==> src/rtl/fir_mac_sequencer.sv <==
// fir_mac_sequencer: time-multiplexed FIR controller. One signed multiplier
// and one accumulator are shared across 2..6 taps, one tap per clock.
// Samples enter on a valid/ready handshake; results leave on a valid/ready
// handshake. Holds the writable coefficient bank and the sample delay line.
// Optional build macro: FIR_SEQ_SAT_EN saturates the accumulator to the
// signed 2*width range on outData; without it outData wraps (low bits).
module fir_mac_sequencer #(
   parameter int width    = 16,
   parameter int MAX_TAPS = 6
) (
   input  logic                      clk,
   input  logic                      reset,
   input  logic signed [width-1:0]   inData,
   input  logic                      in_valid,
   output logic                      in_ready,
   input  logic [2:0]                tap_control,
   input  logic                      coef_we,
   input  logic [2:0]                coef_addr,
   input  logic signed [width-1:0]   coef_data,
   output logic                      coef_busy,
   output logic signed [2*width-1:0] outData,
   output logic                      out_valid,
   input  logic                      out_ready
);

   localparam int PROD_W = 2 * width;
   localparam int ACC_W  = 2 * width + 3;

   typedef enum logic [1:0] {IDLE, MAC, DONE} state_t;

   state_t                   state_reg, state_next;
   logic signed [width-1:0]  x_reg [MAX_TAPS];
   logic signed [width-1:0]  c_reg [MAX_TAPS];
   logic signed [ACC_W-1:0]  acc_reg;
   logic [2:0]               k_reg;
   logic [2:0]               n_reg;
   logic [2:0]               n_decoded;
   logic                     accept;
   logic                     coef_wr_en;
   logic                     last_tap;
   logic signed [width-1:0]  tap_x;
   logic signed [width-1:0]  tap_c;
   logic signed [PROD_W-1:0] prod;

   assign accept     = in_valid & in_ready;
   assign coef_wr_en = coef_we & ~coef_busy;
   assign last_tap   = (k_reg == n_reg - 3'd1);
   // Out-of-range tap counts (0, 1, 7) fall back to the minimum of two taps.
   assign n_decoded  = (tap_control >= 3'd2 && tap_control <= 3'd6) ? tap_control : 3'd2;

   // State register.
   always_ff @(posedge clk or negedge reset) begin
      if (!reset) state_reg <= IDLE;
      else        state_reg <= state_next;
   end

   // Next-state and handshake/busy outputs.
   always_comb begin
      state_next = state_reg;
      in_ready   = 1'b0;
      coef_busy  = 1'b1;
      out_valid  = 1'b0;
      case (state_reg)
         IDLE: begin
            in_ready  = 1'b1;
            coef_busy = 1'b0;
            if (in_valid) state_next = MAC;
         end
         MAC: begin
            if (last_tap) state_next = DONE;
         end
         DONE: begin
            out_valid = 1'b1;
            // Output handshake only; a waiting input is taken once back in IDLE.
            if (out_ready) state_next = IDLE;
         end
         default: state_next = IDLE;
      endcase
   end

   genvar gi;
   generate
      for (gi = 0; gi < MAX_TAPS; gi++) begin : g_taps
         // Delay line stage: shifts only when a sample is accepted.
         if (gi == 0) begin : g_head
            always_ff @(posedge clk or negedge reset) begin
               if (!reset)      x_reg[gi] <= '0;
               else if (accept) x_reg[gi] <= inData;
            end
         end else begin : g_body
            always_ff @(posedge clk or negedge reset) begin
               if (!reset)      x_reg[gi] <= '0;
               else if (accept) x_reg[gi] <= x_reg[gi-1];
            end
         end

         // Coefficient entry: resets to MAX_TAPS-gi, writable only in IDLE.
         always_ff @(posedge clk or negedge reset) begin
            if (!reset)
               c_reg[gi] <= width'(MAX_TAPS - gi);
            else if (coef_wr_en && coef_addr == 3'(gi))
               c_reg[gi] <= coef_data;
         end
      end
   endgenerate

   // Select the current tap's coefficient and sample for the shared multiplier.
   always_comb begin
      tap_x = '0;
      tap_c = '0;
      for (int i = 0; i < MAX_TAPS; i++) begin
         if (k_reg == 3'(i)) begin
            tap_x = x_reg[i];
            tap_c = c_reg[i];
         end
      end
   end

   assign prod = PROD_W'(tap_c) * PROD_W'(tap_x);

   // Accumulator, tap index and latched tap count for the sample in flight.
   always_ff @(posedge clk or negedge reset) begin
      if (!reset) begin
         acc_reg <= '0;
         k_reg   <= '0;
         n_reg   <= 3'd2;
      end else if (accept) begin
         acc_reg <= '0;
         k_reg   <= '0;
         n_reg   <= n_decoded;
      end else if (state_reg == MAC) begin
         acc_reg <= acc_reg + {{(ACC_W-PROD_W){prod[PROD_W-1]}}, prod};
         k_reg   <= k_reg + 3'd1;
      end
   end

   // Reduce the wide accumulator to the output width.
   always_comb begin
      outData = acc_reg[PROD_W-1:0];
`ifdef FIR_SEQ_SAT_EN
      if (!((&acc_reg[ACC_W-1:PROD_W-1]) | ~(|acc_reg[ACC_W-1:PROD_W-1]))) begin
         if (acc_reg[ACC_W-1]) outData = {1'b1, {(PROD_W-1){1'b0}}};
         else                  outData = {1'b0, {(PROD_W-1){1'b1}}};
      end
`endif
   end

endmodule
==> config.mk <==
export PLATFORM = ihp-sg13g2
export DESIGN_NAME = fir_mac_sequencer
export DESIGN_NICKNAME = d
export VERILOG_FILES = /design/src/rtl/fir_mac_sequencer.sv
export SDC_FILE = /design/constraint.sdc
export NUM_CORES = 1
export LEC_CHECK = 0
export ABC_AREA = 1
export CAP_MARGIN = 20
export CORE_ASPECT_RATIO = 1.75
export CORE_MARGIN = 24
export CORE_UTILIZATION = 50
export CTS_CLUSTER_DIAMETER = 50
export DETAILED_ROUTE_END_ITERATION = 7
export DONT_BUFFER_PORTS = 1
export GPL_ROUTABILITY_DRIVEN = 0
export PLACE_DENSITY = 0.68
export SLEW_MARGIN = 20
export SYNTH_ARGS = -nofsm -noshare
export SYNTH_HDL_FRONTEND = slang
export SYNTH_SLANG_ARGS = --single-unit
==> constraint.sdc <==
create_clock -name clk -period 4.9 [get_ports clk]
set_input_delay 0.735 -clock clk [delete_from_list [all_inputs] [get_ports clk]]
set_output_delay 0.735 -clock clk [all_outputs]
set_load 0.02 [all_outputs]
==> results.yml <==
clock_tree:
  h-tree-depth: 3
  cts_sinks: 232
  cts_made_buffers: 41
  root_buffer: "buf_16"
  clockBufferDepth: 3
  clk_latency_ns: 0.27
  cts_tree: "done"
  path_clk_slew_ns: 0.02
drt:
  drt-vias-per-instance: 5.94
  route.vias.total: 22400
  drc: 0
  drt_iter0_drc: 1380
  routed-wl-metal4_um: 6450
  wl_um: 85000
  routedWlPerCell_um: 22.6
  firstDrtPassIters: 5
  wl_metal2_um: 48100
  antenna_left: 0
  wl_metal3_um: 30400
timing:
  hold_viol: 0
  skew_ns: 0.00946
  setup_viol: 4
  period_minus_slack_ns: 4.94
  max_freq_ghz: 0.203
  drv_slew: 0
  setup_ws_ns: -0.0357
  drv_fanout: 0
  period_share_pct: 101
  rsz0062_at_grt: "yes"
  tightest_slew_ns: 0.626
  max-slew-margin-rel_pct: 75.0
job:
  cap_viol_max_count: 0
critical_path:
  r2r-end: "acc_reg[31]"
  cp_top_family: "simple AND/OR/NAND/NOR gates"
  critPathMaxFanout: 8
  worst_ep_required_time_ns: 5.05
  rr_startpoint: "k_reg[0]"
  rr_worst_depth: 49
  cp_slowest_cell: "dfrbpq_2"
  end_kind: "flop"
  reg2reg_slack_ns: -0.04
  slowest_delay_ns: 0.25
  crit_top_cell: "nand2_2"
  arrival_ns: 5.08
  path_buf_inv: 9
  start_kind: "flop"
  critPathKind: "flop to flop"
place:
  place_hpwl_um: 67100
  place_area_um2: 42000
  dp_slack_ns: -0.250
  io_buffers: 0
synth:
  syn-cell-area_um2: 42200
  ys_seq_elements: 232
  yosysWarnings: 1
  ys_seq_area_share_pct: 27.0
  synth_area_leaders: "dfrbpq_1 (27%), nand2_1 (11%), xor2_1 (9.6%)"
  synth_nets: 3434
  syn_avg_cell_area_um2: 12.4
  synth_cells: 3391
  post-synth-top-area-cell: "dfrbpq_1"
  yosysTopAreaCellShare_pct: 27.0
  ys_types: 38
die:
  die_w_um: 267
  nWellTaps: 0
  initial_core_util_pct: 50.8
  io_pins: 78
  rows: 100
  core_area_um2: 82900
  die-area_um2: 116000
  die_h_um: 432
hold_path:
  worstHoldStart: "c_reg[49]"
  hold_class: "flop to flop"
  min_path_cells: 2
  whs_endpoint: "c_reg[49]"
layout:
  diodes: 0
  num-nets-final: 3799
  drive_gt1_share_pct: 13.5
  final_common_cell: "nand2_1"
  mostFrequentLayoutCells: "nand2_1 (552), buf_1 (365), nor2_1 (312)"
  synthToLayoutAreaGrowth_pct: 11.2
  num-fill-cells: 4821
  final_area_um2: 46900
global_routing:
  grt_usage_pct: 9.05
  grt_pass1_wl_um: 128000
  grt_max_degree: 233
  grt_overflow: 0
  antenna_found_initial: 0
  grt_pass1_vias: 20500
status:
  violations: "setup timing"
  status: "finished, violations left"
-- through the flow --
step	std cells	util, %	hold slack [ns]	TNS (ns)
2_1_floorplan	3391	-	0.266	0
3_3_place_gp	3474	50.7	0.277	-0.297
3_5_place_dp	3474	50.7	0.281	-0.954
4_1_cts	3563	53.6	0.283	0
5_1_grt	3762	56.5	0.302	-2.67
6_report	3762	56.5	0.287	-0.0684
-- synthesized netlist by cell type --
| library cell | number |
|---|---|
| and3_1 | 2 |
| xor2_1 | 278 |
| nor2b_2 | 7 |
| nand2b_2 | 11 |
| buf_4 | 33 |
| nand2_2 | 125 |
| nand2b_1 | 93 |
| nor2_2 | 34 |
| dfrbpq_1 | 232 |
| o21ai_1 | 246 |
| nor4_2 | 2 |
| mux2_1 | 7 |
| a221oi_1 | 2 |
| or2_1 | 6 |
| inv_8 | 2 |
| xnor2_1 | 243 |
| buf_16 | 9 |
| nor2_1 | 329 |
| buf_8 | 39 |
| a21oi_2 | 13 |
| inv_1 | 274 |
| and4_1 | 1 |
| buf_2 | 12 |
| nor3_2 | 7 |
| buf_1 | 59 |
| nand3b_1 | 17 |
| a22oi_1 | 44 |
| nor2b_1 | 78 |
| nand3_1 | 167 |
| nand2_1 | 622 |
| nor3_1 | 11 |
| nand4_1 | 6 |
| a21o_1 | 78 |
| inv_2 | 18 |
| and2_1 | 58 |
| a21oi_1 | 215 |
| inv_4 | 10 |
| or2_2 | 1 |
-- layer usage --
layer / vias up / part of all wire (%) / global-route usage (%)
Metal5: - / 0.016 / 0
Metal4: 2 / 7.6 / 0.758
Metal3: 719 / 36 / 12.0
Metal2: 9962 / 57 / 24.8
Metal1: 11700 / - / -
-- final cells by class --
cell class	count	area, um^2	share of cell area (%)
clock inverter	5	34.5	0.0735
timing repair buffer	474	4590	9.79
sequential	232	11400	24.3
multi-input combinational	2703	27100	57.9
clock buffer	44	1950	4.16
inverter	304	1790	3.81
-- tightest hold or removal path: cells and delay by family (launching register included) --
family | cells | cell delay, ns
compound gates | 1 | 0.04
flops | 1 | 0.17
simple gates | 1 | 0.04
-- cells by family (layout without fill, tap and decap cells) --
logic type,after synthesis,count (layout),share of synthesized area (%)
mux,7,7,0.301
simple gates,1577,1577,31.1
buf+inv,456,827,9.75
compound gates,598,598,13.9
xor+xnor,521,521,17.9
flops,232,232,27.0
-- worst max path at each step --
stage | start | end | slack (ns) | cells after the start
final | k_reg[0] | acc_reg[31] | -0.04 | 49
after global routing | k_reg[0] | acc_reg[31] | -0.45 | 55
after CTS | k_reg[1] | acc_reg[31] | 0.003 | 56
after detailed placement | k_reg[0] | acc_reg[31] | -0.25 | 50
after global placement | k_reg[0] | acc_reg[31] | -0.14 | 52
after floorplan | k_reg[1] | acc_reg[31] | 0.50 | 46
-- timing repair --
item / 4_1_cts / 5_1_grt
setup endpoints to repair: 7 / 12
hold endpoints to repair: 0 / 0
gates resized for setup: 22 / 178
hold buffers: 0 / 0
setup buffers: 40 / 200
pin swaps: 36 / 208
Power is left out: the tool's default activity adds up to more than one toggle a clock period on the data nets, which glitch-free logic cannot reach.
